===== src/rtl/aes_lite_pkg.sv =====
// Shared constants for the AES-lite core: nibble S-boxes, FSM states and mode encodings.
// S-box tables are packed so that entry i sits at bits [4*i +: 4].
package aes_lite_pkg;

  typedef enum logic [1:0] {
    IDLE,
    KEYEXP,
    ENC,
    DEC
  } state_e;

  localparam logic MODE_ENC = 1'b0;
  localparam logic MODE_DEC = 1'b1;

  // PRESENT S-box: 0..F -> C,5,6,B,9,0,A,D,3,E,F,8,4,7,1,2
  localparam logic [63:0] SBOX     = 64'h21748FE3DA09B65C;
  localparam logic [63:0] INV_SBOX = 64'hA970364BD21C8FE5;

  function automatic int cnt_width(input int num_rounds);
    return $clog2(num_rounds + 1);
  endfunction

endpackage


===== src/rtl/aes_lite_round.sv =====
// Combinational round datapath: forward round + key step (dir_i=0) or inverse round + inverse key step (dir_i=1).
// rc_i is the zero-extended round number r; k_i is k_{r-1} forward, k_r inverse.
module aes_lite_round
  import aes_lite_pkg::*;
#(
  parameter int DATA_W = 8,
  parameter int ROT    = 3
) (
  input  logic              dir_i,
  input  logic [DATA_W-1:0] s_i,
  input  logic [DATA_W-1:0] k_i,
  input  logic [DATA_W-1:0] rc_i,
  output logic [DATA_W-1:0] s_o,
  output logic [DATA_W-1:0] k_o
);

  function automatic logic [DATA_W-1:0] rotl(input logic [DATA_W-1:0] x, input int n);
    return (x << n) | (x >> (DATA_W - n));
  endfunction

  function automatic logic [DATA_W-1:0] rotr(input logic [DATA_W-1:0] x, input int n);
    return (x >> n) | (x << (DATA_W - n));
  endfunction

  function automatic logic [DATA_W-1:0] sub(input logic [DATA_W-1:0] x, input logic inv);
    logic [DATA_W-1:0] y;
    y = '0;
    for (int i = 0; i < DATA_W / 4; i++) begin
      y[4*i +: 4] = inv ? INV_SBOX[{x[4*i +: 4], 2'b00} +: 4]
                        : SBOX[{x[4*i +: 4], 2'b00} +: 4];
    end
    return y;
  endfunction

  logic [DATA_W-1:0] k_fwd, k_inv, s_fwd, s_inv;

  // Forward round mixes in the freshly stepped key k_r; inverse strips k_r first.
  assign k_fwd = rotl(k_i, 1) ^ rc_i;
  assign k_inv = rotr(k_i ^ rc_i, 1);
  assign s_fwd = rotl(sub(s_i, 1'b0), ROT) ^ k_fwd;
  assign s_inv = sub(rotr(s_i ^ k_i, ROT), 1'b1);

  assign s_o = (dir_i == MODE_DEC) ? s_inv : s_fwd;
  assign k_o = (dir_i == MODE_DEC) ? k_inv : k_fwd;

endmodule


===== src/rtl/aes_lite_core.sv =====
// Iterative nibble SPN cipher: encrypt N cycles, decrypt 2N (key expansion then inverse rounds); start ignored while busy.
// AES_LITE_KEY_CACHE_EN adds a one-entry k0->k_N cache so a decrypt with a recently used key skips expansion.
module aes_lite_core
  import aes_lite_pkg::*;
#(
  parameter int DATA_W     = 8,
  parameter int NUM_ROUNDS = 4,
  parameter int ROT        = 3
) (
  input  logic              clk,
  input  logic              rst_n,
  input  logic              start,
  input  logic              mode,
  input  logic [DATA_W-1:0] din,
  input  logic [DATA_W-1:0] key,
  output logic [DATA_W-1:0] dout,
  output logic              busy,
  output logic              done
);

  localparam int RW = cnt_width(NUM_ROUNDS);
  localparam logic [RW-1:0] R_ONE  = RW'(1);
  localparam logic [RW-1:0] R_LAST = RW'(NUM_ROUNDS);

  state_e            state_q, state_d;
  logic [DATA_W-1:0] s_q, s_d, k_q, k_d, dout_q, dout_d;
  logic [RW-1:0]     r_q, r_d;
  logic              done_q, done_d;
  logic [DATA_W-1:0] rnd_s, rnd_k;

`ifdef AES_LITE_KEY_CACHE_EN
  logic              cache_valid_q, cache_valid_d;
  logic [DATA_W-1:0] cache_key_q, cache_key_d, cache_kn_q, cache_kn_d;
  logic [DATA_W-1:0] k0_q, k0_d, kn_q, kn_d;
`endif

  aes_lite_round #(
    .DATA_W(DATA_W),
    .ROT   (ROT)
  ) u_round (
    .dir_i(state_q == DEC),
    .s_i  (s_q),
    .k_i  (k_q),
    .rc_i (DATA_W'(r_q)),
    .s_o  (rnd_s),
    .k_o  (rnd_k)
  );

  always_comb begin
    state_d = state_q;
    s_d     = s_q;
    k_d     = k_q;
    r_d     = r_q;
    dout_d  = dout_q;
    done_d  = 1'b0;
`ifdef AES_LITE_KEY_CACHE_EN
    cache_valid_d = cache_valid_q;
    cache_key_d   = cache_key_q;
    cache_kn_d    = cache_kn_q;
    k0_d          = k0_q;
    kn_d          = kn_q;
`endif
    case (state_q)
      IDLE: begin
        if (start) begin
          r_d = R_ONE;
          k_d = key;
`ifdef AES_LITE_KEY_CACHE_EN
          k0_d = key;
`endif
          if (mode == MODE_ENC) begin
            s_d     = din ^ key;
            state_d = ENC;
          end else begin
            s_d     = din;
            state_d = KEYEXP;
`ifdef AES_LITE_KEY_CACHE_EN
            if (cache_valid_q && (key == cache_key_q)) begin
              k_d     = cache_kn_q;
              kn_d    = cache_kn_q;
              r_d     = R_LAST;
              state_d = DEC;
            end
`endif
          end
        end
      end
      KEYEXP: begin
        k_d = rnd_k;
        if (r_q == R_LAST) begin
          state_d = DEC;
`ifdef AES_LITE_KEY_CACHE_EN
          kn_d = rnd_k;
`endif
        end else begin
          r_d = r_q + R_ONE;
        end
      end
      ENC: begin
        s_d = rnd_s;
        k_d = rnd_k;
        if (r_q == R_LAST) begin
          dout_d  = rnd_s;
          done_d  = 1'b1;
          state_d = IDLE;
`ifdef AES_LITE_KEY_CACHE_EN
          cache_valid_d = 1'b1;
          cache_key_d   = k0_q;
          cache_kn_d    = rnd_k;
`endif
        end else begin
          r_d = r_q + R_ONE;
        end
      end
      DEC: begin
        s_d = rnd_s;
        k_d = rnd_k;
        // At r=1 the inverse key step yields k0, so the final whitening folds into this cycle.
        if (r_q == R_ONE) begin
          dout_d  = rnd_s ^ rnd_k;
          done_d  = 1'b1;
          state_d = IDLE;
`ifdef AES_LITE_KEY_CACHE_EN
          cache_valid_d = 1'b1;
          cache_key_d   = k0_q;
          cache_kn_d    = kn_q;
`endif
        end else begin
          r_d = r_q - R_ONE;
        end
      end
      default: state_d = IDLE;
    endcase
  end

  always_ff @(posedge clk or negedge rst_n) begin
    if (!rst_n) begin
      state_q <= IDLE;
      s_q     <= '0;
      k_q     <= '0;
      r_q     <= '0;
      dout_q  <= '0;
      done_q  <= 1'b0;
`ifdef AES_LITE_KEY_CACHE_EN
      cache_valid_q <= 1'b0;
      cache_key_q   <= '0;
      cache_kn_q    <= '0;
      k0_q          <= '0;
      kn_q          <= '0;
`endif
    end else begin
      state_q <= state_d;
      s_q     <= s_d;
      k_q     <= k_d;
      r_q     <= r_d;
      dout_q  <= dout_d;
      done_q  <= done_d;
`ifdef AES_LITE_KEY_CACHE_EN
      cache_valid_q <= cache_valid_d;
      cache_key_q   <= cache_key_d;
      cache_kn_q    <= cache_kn_d;
      k0_q          <= k0_d;
      kn_q          <= kn_d;
`endif
    end
  end

  assign dout = dout_q;
  assign done = done_q;
  assign busy = (state_q != IDLE);

endmodule


===== config.mk =====
export PLATFORM = asap7
export DESIGN_NAME = aes_lite_core
export DESIGN_NICKNAME = d
export VERILOG_FILES = /design/src/rtl/aes_lite_pkg.sv /design/src/rtl/aes_lite_round.sv /design/src/rtl/aes_lite_core.sv
export SDC_FILE = /design/constraint.sdc
export NUM_CORES = 1
export LEC_CHECK = 0
export ABC_AREA = 1
export BUFFER_PORTS_ARGS = -buffer_cell BUFx2_ASAP7_75t_R
export CORE_MARGIN = 1.2
export CORE_UTILIZATION = 55
export CORNER = BC
export DETAILED_ROUTE_END_ITERATION = 7
export HOLD_SLACK_MARGIN = 5.0
export PLACE_DENSITY_LB_ADDON = 0.2
export SETUP_SLACK_MARGIN = 40.0
export SLEW_MARGIN = 40
export SYNTH_ARGS = -nofsm -noshare
export SYNTH_HDL_FRONTEND = slang
export SYNTH_SLANG_ARGS = --single-unit

===== constraint.sdc =====
# times in ps, capacitances in fF
create_clock -name clk -period 165 [get_ports clk]
set_input_delay 16.5 -clock clk [delete_from_list [all_inputs] [get_ports clk]]
set_output_delay 16.5 -clock clk [all_outputs]
set_load 3 [all_outputs]

===== asap7_excerpts/config.mk =====
# Some lines of asap7/config.mk
# The design's config.mk overrides what is set with ?=.
export DONT_USE_CELLS          = *x1p*_ASAP7* *xp*_ASAP7*
export DONT_USE_CELLS          += SDF* ICG*
export IO_PLACER_H             ?= M4
export IO_PLACER_V             ?= M5
export MIN_ROUTING_LAYER       ?= M2
export MIN_CLK_ROUTING_LAYER   ?= M4
export MAX_ROUTING_LAYER       ?= M7

===== asap7_excerpts/tech.lef =====
# Some lines of asap7/lef/asap7_tech_1x_201209.lef
LAYER M1
  TYPE ROUTING ;
  DIRECTION VERTICAL ;
  PITCH 0.036 ;
  WIDTH 0.018 ;
END M1
LAYER M2
  TYPE ROUTING ;
  DIRECTION HORIZONTAL ;
  WIDTH 0.018 ;
  PITCH 0.045 0.036 ;
END M2
LAYER M3
  TYPE ROUTING ;
  DIRECTION VERTICAL ;
  PITCH 0.036 ;
  WIDTH 0.018 ;
END M3
LAYER M4
  TYPE ROUTING ;
  DIRECTION HORIZONTAL ;
  PITCH 0.048 ;
  WIDTH 0.024 ;
END M4
LAYER M5
  TYPE ROUTING ;
  DIRECTION VERTICAL ;
  PITCH 0.048 ;
  WIDTH 0.024 ;
END M5
LAYER M6
  TYPE ROUTING ;
  DIRECTION HORIZONTAL ;
  PITCH 0.064 ;
  WIDTH 0.032 ;
END M6
LAYER M7
  TYPE ROUTING ;
  DIRECTION VERTICAL ;
  PITCH 0.064 ;
  WIDTH 0.032 ;
  TYPE ROUTING ;
  DIRECTION VERTICAL ;
END M7
# Some lines of asap7/lef/asap7sc7p5t_28_R_1x_220121a.lef
SITE asap7sc7p5t
  CLASS CORE ;
  SIZE 0.054 BY 0.270 ;
END asap7sc7p5t

===== asap7_excerpts/setRC.tcl =====
# Some lines of asap7/setRC.tcl
# kohm/um and fF/um, for estimates until the routed wires are extracted.
set_layer_rc -layer M2 -resistance 4.62311E-02 -capacitance 1.84542E-01
set_layer_rc -layer M3 -resistance 3.63251E-02 -capacitance 1.53955E-01
set_layer_rc -layer M4 -resistance 2.03083E-02 -capacitance 1.89434E-01
set_layer_rc -layer M5 -resistance 1.93005E-02 -capacitance 1.71593E-01
set_layer_rc -layer M6 -resistance 1.18619E-02 -capacitance 1.76146E-01
set_layer_rc -layer M7 -resistance 1.25311E-02 -capacitance 1.47030E-01
set_wire_rc -signal -resistance 3.23151E-02 -capacitance 1.73323E-01
set_wire_rc -clock -resistance 5.13971E-02 -capacitance 1.44549E-01

===== asap7_excerpts/cells.lib =====
/* An excerpt, not the whole library; the values are those that the flow read. Cells: for some kinds
   of gate, the type with the most instances after synthesis of the first run. Some cells of the
   worst setup path after synthesis of the first run are included. Delay tables are given for some
   arcs of that path. All files have the units and conditions of the first. Everything else is left
   out. */
/* asap7/lib/NLDM/asap7sc7p5t_AO_RVT_FF_nldm_211120.lib.gz */
library (asap7sc7p5t_AO_RVT_FF_nldm_211120) {
  delay_model : table_lookup;
  capacitive_load_unit (1,ff);
  leakage_power_unit : "1pW";
  time_unit : "1ps";
  voltage_unit : "1V";
  nom_temperature : 0;
  nom_voltage : 0.77;
  operating_conditions (PVT_0P77V_0C) {
    process : 1;
    temperature : 0;
    voltage : 0.77;
  }
  cell (AOI21x1_ASAP7_75t_R) {
    area : 0.11664;
    leakage_power () {
      value : 80.7926;
    }
    pin (Y) {
      direction : output;
      function : "(!A1 * !B) + (!A2 * !B)";
      max_capacitance : 23.04;
    }
    pin (A1) {
      direction : input;
      capacitance : 1.23979;
    }
    pin (A2) {
      direction : input;
      capacitance : 1.08977;
    }
    pin (B) {
      direction : input;
      capacitance : 1.24162;
    }
  }
}
/* asap7/lib/NLDM/asap7sc7p5t_INVBUF_RVT_FF_nldm_220122.lib.gz */
library (asap7sc7p5t_INVBUF_RVT_FF_nldm_211120) {
  lu_table_template (delay_template_7x7_x1) {
    variable_1 : input_net_transition;
    variable_2 : total_output_net_capacitance;
  }
  cell (INVx1_ASAP7_75t_R) {
    area : 0.04374;
    leakage_power () {
      value : 32.6162;
    }
    pin (Y) {
      direction : output;
      function : "!A";
      max_capacitance : 46.08;
      timing () {
        related_pin : "A";
        timing_sense : negative_unate;
        timing_type : combinational;
        cell_rise (delay_template_7x7_x1) {
          index_1 ("5, 10, 20, 40, 80, 160, 320");
          index_2 ("0.72, 1.44, 2.88, 5.76, 11.52, 23.04, 46.08");
          values ( \
            "5.14806, 7.10554, 10.9386, 18.4988, 33.611, 63.8098, 124.057", \
            "6.61307, 8.77241, 12.5882, 20.1878, 35.2695, 65.3812, 125.717", \
            "8.68634, 11.5546, 16.0743, 23.6779, 38.7117, 68.7532, 129.057", \
            "11.5826, 15.3862, 21.4407, 30.6086, 45.8807, 76.0423, 136.01", \
            "15.5679, 20.7902, 28.861, 41.2033, 59.6935, 89.9615, 149.886", \
            "21.3729, 28.3053, 39.0587, 55.8996, 80.5968, 117.616, 178.899", \
            "30.1036, 39.2435, 53.6985, 75.924, 109.691, 159.007, 233.942" \
          );
        }
      }
    }
    pin (A) {
      direction : input;
      capacitance : 0.683716;
    }
  }
}
/* asap7/lib/NLDM/asap7sc7p5t_OA_RVT_FF_nldm_211120.lib.gz */
library (asap7sc7p5t_OA_RVT_FF_nldm_211120) {
  cell (OAI21x1_ASAP7_75t_R) {
    area : 0.11664;
    leakage_power () {
      value : 91.5746;
    }
    pin (Y) {
      direction : output;
      function : "(!A1 * !A2) + (!B)";
      max_capacitance : 46.08;
    }
    pin (A1) {
      direction : input;
      capacitance : 1.23921;
    }
    pin (A2) {
      direction : input;
      capacitance : 1.07892;
    }
    pin (B) {
      direction : input;
      capacitance : 1.37889;
    }
  }
}
/* asap7/lib/NLDM/asap7sc7p5t_SIMPLE_RVT_FF_nldm_211120.lib.gz */
library (asap7sc7p5t_SIMPLE_RVT_FF_nldm_250407) {
  lu_table_template (delay_template_7x7) {
    variable_1 : input_net_transition;
    variable_2 : total_output_net_capacitance;
  }
  cell (NAND2x1_ASAP7_75t_R) {
    area : 0.08748;
    cell_leakage_power : 73.0228;
    leakage_power () {
      value : 73.0228;
    }
    pin (Y) {
      direction : output;
      function : "(!A) + (!B)";
      max_capacitance : 46.08;
    }
    pin (A) {
      direction : input;
      capacitance : 1.07898;
    }
    pin (B) {
      direction : input;
      capacitance : 1.08055;
    }
  }
  cell (NOR2x1_ASAP7_75t_R) {
    area : 0.08748;
    pin (Y) {
      direction : output;
      function : "(!A * !B)";
      max_capacitance : 46.08;
      timing () {
        related_pin : "B";
        timing_sense : negative_unate;
        timing_type : combinational;
        cell_fall (delay_template_7x7) {
          index_1 ("5, 10, 20, 40, 80, 160, 320");
          index_2 ("0.72, 1.44, 2.88, 5.76, 11.52, 23.04, 46.08");
          values ( \
            "5.76459, 7.58798, 11.061, 17.8188, 31.1867, 57.8425, 111.108", \
            "7.09374, 9.07232, 12.5792, 19.3799, 32.7821, 59.4597, 112.744", \
            "8.81029, 11.4265, 15.6103, 22.5113, 35.9617, 62.696, 115.993", \
            "11.1162, 14.5169, 20.0074, 28.5541, 42.3803, 69.1332, 122.453", \
            "14.1667, 18.6409, 25.8586, 37.1815, 54.4579, 82.1005, 135.469", \
            "18.2503, 24.149, 33.5791, 48.4299, 71.3225, 106.142, 161.47", \
            "23.5388, 31.4111, 43.8414, 63.4648, 93.5587, 139.744, 209.659" \
          );
        }
      }
    }
    pin (A) {
      direction : input;
      capacitance : 1.08944;
    }
    pin (B) {
      direction : input;
      capacitance : 1.10419;
    }
  }
}

Use of the excerpt's cells after synthesis of the first run
{ "synth_cell_usage": {"columns": ["cell_type", "n", "total_area_um2"], "rows": [
  ["NAND2x1", 54, 4.724],
  ["INVx1", 48, 2.100],
  ["AOI21x1", 39, 4.549],
  ["OAI21x1", 39, 4.549],
  ["NOR2x1", 39, 3.412],
  ["types not in the excerpt (26)", 195, 30.749],
  ["all cells", 414, 50.082]
]} }

Cell delays on the worst setup path before layout of the first run
OpenSTA, ideal clock, no wires.
{ "synth_launch": {"path_kind": "reg2reg", "launch_clock_arrival_ps": 0.0} }
{ "synth_path_arcs": {"columns": ["cell_type", "pins", "edge_in_out", "input_transition_ps", "fanout", "load_cap_fF", "arc_delay_ps"], "rows": [
  ["DFFASRHQNx1", "CLK -> QN", "rise -> fall", 0.0, 5, 4.07, 49.2],
  ["INVx1", "A -> Y", "fall -> rise", 32.5, 4, 2.97, 19.7],
  ["AND3x4", "A -> Y", "rise -> rise", 25.0, 3, 2.41, 23.6],
  ["INVx1", "A -> Y", "rise -> fall", 9.9, 2, 1.88, 8.9],
  ["OAI21x1", "A1 -> Y", "fall -> rise", 11.5, 8, 7.79, 27.7],
  ["BUFx6f", "A -> Y", "rise -> rise", 50.3, 10, 10.84, 24.4],
  ["NOR2x1", "B -> Y", "rise -> fall", 15.3, 1, 1.24, 9.7],
  ["AOI21x1", "B -> Y", "fall -> rise", 14.9, 1, 0.62, 9.9]
]} }
{ "synth_path_end": {"t_arrival_ps": 173.0, "required_ps": 149.9, "setup_slack_ps": -23.1} }

==> impl_metrics.env, run 1 <==
export IMPL_routed_wl_m4_um=134
export IMPL_rows=34
export IMPL_gp_congestion=0.6284
export IMPL_grt_pass1_wl_um=1903
export IMPL_post_route_period_util_pct=117.1
export IMPL_critPathMaxFanout=5
export IMPL_cts_sinks=30
export IMPL_fp_dieH_um=11.94
export IMPL_num_nets_final=610
export IMPL_setup_tns_ps=-521.8
export IMPL_fp_dieW_um=11.94
export IMPL_diodes=0
export IMPL_path_class="reg2reg"
export IMPL_final_cell_mix="BUFx3, NAND2x1, OAI21x1, AOI21x1"
export IMPL_setup_violations=30
export IMPL_fmax_ghz=5.177
export IMPL_slew_viol_final=0
export IMPL_fin_util_pct=79.13
export IMPL_synth_seq_cells=30
export IMPL_cts_clk_slew_worst_paths_ps=25
export IMPL_rsz0062_at_grt="yes"
export IMPL_crit_path_end_kind="flip-flop"
export IMPL_syn_area_per_cell_um2=0.1210
export IMPL_drt_pre_antenna_iters=3
export IMPL_grt_max_degree=29
export IMPL_hold_violations=0
export IMPL_hpwl_um=911
export IMPL_first_iter_violations=99
export IMPL_wl_m2_um=415
export IMPL_design_die_area_um2=142.6
export IMPL_tightest_slew_ps=97.16
export IMPL_final_common_cell="BUFx3"
export IMPL_cts_buffer_depth=2
export IMPL_worstPathArrival_ps=220
export IMPL_start_util_pct=57.73
export IMPL_wl_m3_um=619
export IMPL_io_buffers=29
export IMPL_crit_required_ps=192
export IMPL_drc=0
export IMPL_numCtsBuffers=5
export IMPL_vias_per_cell=6.472
export IMPL_dp_slack_ps=-22.30
export IMPL_timing_final_ws_setup_ps=-28.18
export IMPL_cts_root_buf="BUFx2"
export IMPL_register_area_um2=11.37
export IMPL_drive_above_1_share_pct=47.72
export IMPL_wl_per_cell_um=1.847
export IMPL_synth_distinct_cells=31
export IMPL_cts_htree_levels=2
export IMPL_hp_class="in2reg"
export IMPL_final_antenna_net_count=0
export IMPL_top_layer="M5"
export IMPL_io_pin_count=30
export IMPL_via_count=4265
export IMPL_routed_wl_um=1217
export IMPL_grtUsageTotal_pct=10.55
export IMPL_fillers=404
export IMPL_clock_latency_ps=39
export IMPL_relSlewSlack_pct=69.64
export IMPL_status="complete, but fails checks"
export IMPL_first_global_vias=4060
export IMPL_violations="negative setup slack"
export IMPL_seq_area_frac_synth_pct=22.71
export IMPL_yosysWarnings=1
export IMPL_grt_ovfl_total=0
export IMPL_syn_area_um2=50.08
export IMPL_multi_input_area_um2=35.34
export IMPL_area_delta_synth_final_pct=37.06
export IMPL_coreArea_um2=86.75
export IMPL_skew_ps=3.397
export IMPL_tritoncts="built"
export IMPL_startpoint_type="flip-flop"
export IMPL_synthCells=414
export IMPL_drv_cap=0
export IMPL_min_period_ps=193.2
cell usage after synthesis:
cell type    number  share of area (%)
DFFASRHQNx1      30                 23
AO21x1           24                4.2
BUFx6f            7                2.0
XOR2x2           18                5.8
AOI21x1          39                9.1
OAI21x1          39                9.1
AOI22x1           1               0.29
NAND2x2           3               0.87
OA22x2            1               0.29
TIEHIx1           1              0.087
NOR2x1           39                6.8
INVx2             3               0.35
BUFx2             3               0.44
NAND2x1          54                9.4
XNOR2x2          16                5.1
XOR2x1            1               0.35
OAI22x1           1               0.29
NOR2x2            3               0.87
AO32x1            1               0.23
INVx4             1               0.17
OA21x2           26                5.3
AND3x1           11                1.9
OR3x1             1               0.17
AO221x1           7                2.0
INVx1            48                4.2
AND3x4            1               0.41
NOR3x1            3               0.96
NAND3x1           6                1.9
BUFx4f            1               0.23
BUFx3             7                1.2
AND2x2           18                3.1
worst paths after layout:
path	from	to	slack (ps)	depth (start not counted)
min reg2reg	dout[2]	dout[2]	60	4
max	k_q[1]	dout[7]	-28	8
min	key[5]	k_q[5]	7	3
max in group asynchronous	rst_n	k_q[1]	101	4
min in group asynchronous	rst_n	dout[1]	13	3
max reg2reg	k_q[1]	dout[7]	-28	8
sequential cells by signal (all words and copies together), names as in the netlist:
name / flops
dout: 8
k_q: 8
s_q: 8
r_q: 3
state_q: 2
done: 1
per-stage QoR:
stage	hold WS, ps	cells	instance area [µm²]
final	7.381	659	68.64
after CTS	7.841	645	67.17
after global placement	35.21	610	63.06
after floorplan	-0.4035	443	52.77
after global routing	5.543	659	68.64
after detailed placement	34.99	610	63.06
routing by layer:
layer / vias to the layer above / GRT usage (%)
M6: 0 / 0
M4: 45 / 2.748
M7: - / 0
M2: 2292 / 22.85
M5: 0 / 3.221
M1: 1670 / -
M3: 258 / 22.34
kinds of logic after synthesis:
| logic type | count (synthesis) | share of synthesized area [%] |
|---|---|---|
| AND/OR/NAND/NOR | 139 | 26.52 |
| AO/OA/AOI/OAI | 139 | 30.80 |
| flip-flops | 30 | 22.71 |
| XOR/XNOR | 35 | 11.24 |
| buffers and inverters | 70 | 8.646 |
| other | 1 | 0.08734 |
worst max-delay path: stages (launching register included):
cell         delay (ps)
DFFASRHQNx1          57
XNOR2x2              38
NOR2x2               16
NOR2x1               12
AOI21x1              11
OAI21x1              14
INVx1                11
NAND2x1               8
AOI21x1               8
layout make-up:
class                      count  share of cell area [%]
tap                           68                   2.889
sequential                    30                   16.57
tie                           30                   1.912
clock inverter                 1                  0.1274
inverter                      52                   4.057
clock buffer                   7                   1.126
multi-input combinational    313                   51.49
timing repair buffer         158                   21.84
what timing repair did:
| item | CTS | global route |
|---|---|---|
| endpoints found under the hold margin | 34 | 0 |
| hold buffers | 9 | 0 |
| gates resized for setup | 34 | 5 |
| pin swaps | 31 | 22 |
| setup endpoints to repair | 39 | 40 |
| setup buffers | 18 | 14 |
Power of run 1 is left out: the tool's default activity adds up to more than one toggle a clock period on the data nets, which glitch-free logic cannot reach.
==> run 2, diff against run 1 <==
ABC_AREA = default   (was 1)
==> run 2 against run 1 <==
Clock skew fell by 0.14 ps. Fmax fell by 6.3%. Sequential share of layout area rose by 1.6 points. Worst setup slack got worse by 13 ps. First-iteration DRC count fell by 18%. Highest routed layer unchanged. The run still ends with negative setup slack unresolved. Global-route usage fell by 0.11 points. Utilization rose by 1.7 points. Non-clock buffer count rose by 6. Critical path depth fell by 1. Synthesized cell count fell by 16%. Via count fell by 0.91%. Hold slack got worse by 0.31 ps.
==> impl_metrics.env, run 2 <==
export IMPL_status="complete, but fails checks"
export IMPL_violations="negative setup slack"
export IMPL_startpoint_type="flip-flop"
export IMPL_seq_area_frac_synth_pct=25.25
export IMPL_routed_wl_m4_um=151
export IMPL_num_nets_final=547
export IMPL_hold_start="start"
export IMPL_skew_ps=3.256
export IMPL_final_common_cell="BUFx3"
export IMPL_slowest_stage="DFFASRHQNx1"
export IMPL_rr_startpoint="s_q[4]"
export IMPL_slew_viol_final=0
export IMPL_fp_dieW_um=11.45
export IMPL_setup_violations=31
export IMPL_wl_per_cell_um=2.057
export IMPL_hpwl_um=872.3
export IMPL_first_iter_violations=81
export IMPL_synth_distinct_cells=36
export IMPL_numCtsBuffers=5
export IMPL_grt_max_degree=27
export IMPL_timing_final_ws_setup_ps=-41.25
export IMPL_coreArea_um2=77.45
export IMPL_io_buffers=29
export IMPL_area_delta_synth_final_pct=38.91
export IMPL_fmax_ghz=4.848
export IMPL_relSlewSlack_pct=70.61
export IMPL_synth_top_cell_by_area="DFFASRHQNx1"
export IMPL_synthTopCellsByCount="INVx1, DFFASRHQNx1, XNOR2x2"
export IMPL_drv_cap=0
export IMPL_cts_clk_slew_worst_paths_ps=24
export IMPL_tritoncts="built"
export IMPL_crit_path_end_kind="flip-flop"
export IMPL_io_pin_count=30
export IMPL_cts_buffer_depth=2
export IMPL_fillers=376
export IMPL_start_util_pct=58.15
export IMPL_critPathMaxStageDelay_ps=54
export IMPL_fp_dieH_um=11.45
export IMPL_synth_seq_cells=30
export IMPL_first_global_vias=3708
export IMPL_rsz0062_at_grt="yes"
export IMPL_grtUsageTotal_pct=10.45
export IMPL_rows=32
export IMPL_drt_pre_antenna_iters=3
export IMPL_wl_m2_um=380
export IMPL_yosysTopAreaCellShare_pct=25.25
export IMPL_synthFlopType="DFFASRHQNx1"
export IMPL_final_cell_mix="BUFx3, BUFx2, DFFASRHQNx1, TIEHIx1, INVx1"
export IMPL_reg2reg_to="dout[7]"
export IMPL_syn_area_um2=45.04
export IMPL_hp_class="in2reg"
export IMPL_grt_pass1_wl_um=1797
export IMPL_setup_tns_ps=-903.7
export IMPL_crit_end="dout[7]"
export IMPL_via_count=4226
export IMPL_gp_congestion=0.6013
export IMPL_wl_m3_um=652
export IMPL_vias_per_cell=7.139
export IMPL_diodes=0
export IMPL_worstPathArrival_ps=233
export IMPL_post_route_period_util_pct=125.0
export IMPL_cts_sinks=30
export IMPL_design_die_area_um2=131.1
export IMPL_drive_above_1_share_pct=56.82
export IMPL_clock_latency_ps=39
export IMPL_cp_cell_sequence="BUFx3 > XOR2x2 > AND3x1 > OR3x1 > AO21x1 > OA211x2 > AOI21x1"
export IMPL_final_antenna_net_count=0
export IMPL_drc=0
export IMPL_synth_async_reset_ratio_pct=100.0
export IMPL_synth_most_common_cell="INVx1"
export IMPL_crit_required_ps=191
export IMPL_yosysWarnings=1
export IMPL_critPathMaxFanout=6
export IMPL_cts_htree_levels=2
export IMPL_rrSetupSlack_ps=-41
export IMPL_tightest_slew_ps=94.04
export IMPL_grt_ovfl_total=0
export IMPL_cts_root_buf="BUFx2"
export IMPL_cp_startpoint="s_q[4]"
export IMPL_routed_wl_um=1218
export IMPL_netlist_top_cells_area="DFFASRHQNx1, XNOR2x2, OA211x2"
export IMPL_path_class="reg2reg"
export IMPL_syn_area_per_cell_um2=0.1290
export IMPL_hold_violations=0
export IMPL_synthCells=349
export IMPL_min_period_ps=206.3
export IMPL_reg2reg_depth=7
-- run 2: cell type report --
type	instances	area (µm²)	area share, %
Multi-Input combinational cell	261	30.66	49.01
Timing Repair Buffer	164	14.81	23.68
Sequential cell	30	11.37	18.18
Tap cell	64	1.866	2.983
Inverter	35	1.691	2.703
Tie cell	30	1.312	2.097
Clock buffer	8	0.8456	1.352
-- run 2: how the worst min path moves through the flow --
stage / cells after the start / slack (ps) / endpoint
after floorplan: 0 / -0.4 / done
after global placement: 1 / 35 / dout[3]
after detailed placement: 3 / 36 / k_q[7]
after CTS: 3 / 6 / k_q[0]
after global routing: 3 / 5 / k_q[0]
final: 3 / 7 / k_q[0]
-- run 2: logic make-up after synthesis --
family | Yosys count | synth area share (%)
other | 1 | 0.09712
AND/OR/NAND/NOR | 107 | 21.79
AO/OA/AOI/OAI | 109 | 29.17
buffers and inverters | 58 | 7.931
flip-flops | 30 | 25.25
XOR/XNOR | 44 | 15.77
-- run 2: routing by layer --
| metal | vias to the layer above | track usage (%) | part of all wire, % |
|---|---|---|---|
| M1 | 1548 | - | - |
| M2 | 2291 | 22.07 | 31 |
| M3 | 353 | 23.74 | 54 |
| M4 | 34 | 2.212 | 12 |
| M5 | 0 | 2.007 | 2.7 |
| M6 | 0 | 0 | 0 |
| M7 | - | 0 | 0 |
-- run 2: worst max-delay path, delay by kind of cell, from the launching register on --
kind	cells	cell delay, ps
XOR/XNOR	1	23
flip-flops	1	54
buffers and inverters	1	23
AO/OA/AOI/OAI	3	54
AND/OR/NAND/NOR	2	37
-- run 2: what timing repair did --
action                                  4_1_cts  5_1_grt
resized for setup                            27       12
pin swaps                                    44       24
endpoints found under the setup margin       38       40
hold endpoints to repair                     38        0
hold buffers                                 12        0
gates cloned                                  0        2
setup buffers                                21       12
-- run 2: metrics by stage --
stage          setup WS [ps]  cells  util [%]  hold slack, ps  cell area [µm²]
3_5_place_dp          -37.27    537     72.89           36.11            56.45
6_report              -41.25    592     80.78           7.071            62.56
2_1_floorplan         -46.36    378         -         -0.4035            47.08
5_1_grt               -44.13    592     80.78           5.365            62.56
3_3_place_gp          -35.86    537     72.89           34.66            56.45
4_1_cts               -39.07    578     78.63           5.822            60.90
Power of run 2 is left out for the same reason.
==> run 3, diff against run 2 <==
CELL_PAD_IN_SITES_DETAIL_PLACEMENT = 0   (was default)
CELL_PAD_IN_SITES_GLOBAL_PLACEMENT = 1   (was default)
CORE_MARGIN = 0.5   (was 1.2)
CORE_UTILIZATION = 44   (was 55)
==> run 3 against run 2 <==
The flow still finishes with violations (negative setup slack). Critical path depth shrank 1. Clock-buffer cell count fell by 2. Fmax increased by 1.0%. Sequential share of layout area grew 0.17 points. Cell count down 0.17%. Routed wire length is 7.1% lower. Utilization shrank 19 points. Sequential cell count is the same. Critical path type unchanged.
==> impl_metrics.env, run 3 (same netlist as run 2, synthesis figures left out) <==
export IMPL_status="complete, but fails checks"
export IMPL_violations="negative setup slack"
export IMPL_path_class="reg2reg"
export IMPL_rr_startpoint="s_q[5]"
export IMPL_wl_per_cell_um=1.914
export IMPL_reg2reg_to="dout[0]"
export IMPL_drv_cap=0
export IMPL_drc=0
export IMPL_fp_dieH_um=11.12
export IMPL_tightest_slew_ps=115.6
export IMPL_diodes=0
export IMPL_holdWs_ps=7.554
export IMPL_hold_violations=0
export IMPL_hp_class="in2reg"
export IMPL_wl_m3_um=588
export IMPL_io_buffers=29
export IMPL_cts_root_buf="BUFx2"
export IMPL_rows=37
export IMPL_first_iter_violations=51
export IMPL_path_delay_family="XOR/XNOR gates"
export IMPL_cts_buffer_depth=2
export IMPL_rrSetupSlack_ps=-39
export IMPL_drt_pre_antenna_iters=2
export IMPL_tritoncts="built"
export IMPL_post_route_period_util_pct=123.8
export IMPL_routed_wl_m4_um=119
export IMPL_final_antenna_net_count=0
export IMPL_vias_per_cell=6.736
export IMPL_critPathMaxStageDelay_ps=56
export IMPL_numCtsBuffers=5
export IMPL_skew_ps=2.751
export IMPL_fp_dieW_um=11.12
export IMPL_worstPathArrival_ps=230
export IMPL_cts_htree_levels=2
export IMPL_min_period_ps=204.2
export IMPL_cts_clk_slew_worst_paths_ps=22
export IMPL_crit_path_end_kind="flip-flop"
export IMPL_first_global_vias=3628
export IMPL_crit_required_ps=191
export IMPL_final_cell_mix="BUFx3, BUFx2, DFFASRHQNx1, TIEHIx1, INVx1"
export IMPL_slew_viol_final=0
export IMPL_grt_max_degree=30
export IMPL_relSlewSlack_pct=63.89
export IMPL_critPathMaxFanout=4
export IMPL_fmax_ghz=4.897
export IMPL_grt_ovfl_total=0
export IMPL_routed_wl_um=1131
export IMPL_grt_pass1_wl_um=1792
export IMPL_cp_startpoint="s_q[5]"
export IMPL_timing_final_ws_setup_ps=-39.19
export IMPL_crit_end="dout[0]"
export IMPL_via_count=3981
export IMPL_hpwl_um=881.8
export IMPL_coreArea_um2=100.3
export IMPL_num_nets_final=538
export IMPL_drive_above_1_share_pct=55.32
export IMPL_startpoint_type="flip-flop"
export IMPL_hold_start="din[2]"
export IMPL_design_die_area_um2=123.6
export IMPL_io_pin_count=30
export IMPL_final_common_cell="BUFx3"
export IMPL_reg2reg_depth=6
export IMPL_cts_sinks=30
export IMPL_gp_congestion=0.5686
export IMPL_crit_cells=6
export IMPL_clock_latency_ps=38
export IMPL_crit_buf_inv=0
export IMPL_start_util_pct=44.89
export IMPL_slowest_stage="DFFASRHQNx1"
export IMPL_grtUsageTotal_pct=11.69
export IMPL_setup_violations=31
export IMPL_rsz0062_at_grt="yes"
export IMPL_cp_cell_sequence="XOR2x2 > XNOR2x2 > XNOR2x2 > XOR2x2 > AND2x2 > OA22x2"
export IMPL_area_delta_synth_final_pct=37.65
export IMPL_wl_m2_um=403
## run 3: changes by cell type in the layout (fill, tap and decap cells not counted), sizes merged
| cell | before | now |
|---|---|---|
| BUF | 172 | 162 |
| NOR2 | 8 | 7 |
## run 3: per-stage QoR
stage / cells / instance area [µm²] / setup slack (ps) / utilization, % / TNS (ps)
final: 591 / 61.99 / -39.19 / 61.78 / -741.2
after global routing: 591 / 61.99 / -42.24 / 61.78 / -878.0
after CTS: 581 / 60.77 / -38.97 / 60.56 / -693.8
after detailed placement: 539 / 56.28 / -37.22 / 56.09 / -655.3
after global placement: 539 / 56.28 / -35.34 / 56.09 / -633.8
after floorplan: 378 / 47.08 / -46.36 / - / -530.8
## run 3: worst min-delay path by stage
stage               endpoint  slack, ps  cells past startpoint
floorplan               done       -0.4                      0
global placement      k_q[7]         35                      3
detailed placement    k_q[7]         36                      3
CTS                   s_q[2]          6                      4
global route          s_q[2]          7                      4
finish                s_q[2]          8                      4
## run 3: what timing repair did
| item | CTS | global route |
|---|---|---|
| hold buffers | 11 | 0 |
| endpoints found under the setup margin | 37 | 40 |
| pin swaps | 32 | 16 |
| setup buffers | 25 | 10 |
| endpoints found under the hold margin | 37 | 0 |
| gates resized for setup | 23 | 11 |
## run 3: layout make-up
| type | instances | area, µm² |
|---|---|---|
| well taps | 74 | 2.158 |
| multi-input cells | 260 | 30.56 |
| flip-flops and latches | 30 | 11.37 |
| fillers | 561 | 38.35 |
| clock buffers | 6 | 0.5395 |
| inverters | 35 | 1.677 |
| tie cells | 30 | 1.312 |
| repair buffers | 156 | 14.38 |
## run 3: tightest hold or removal path, stage by stage
cell and delay, ps:
BUFx2 12, OAI21x1 5, AO32x1 17, NOR2x1 9
## run 3: layer usage
metal | part of all wire (%) | global-route usage, %
M7 | 0 | 0
M6 | 0 | 0
M5 | 1.7 | 2.234
M4 | 11 | 2.651
M3 | 52 | 24.88
M2 | 36 | 26.78
Power of run 3 is left out for the same reason.
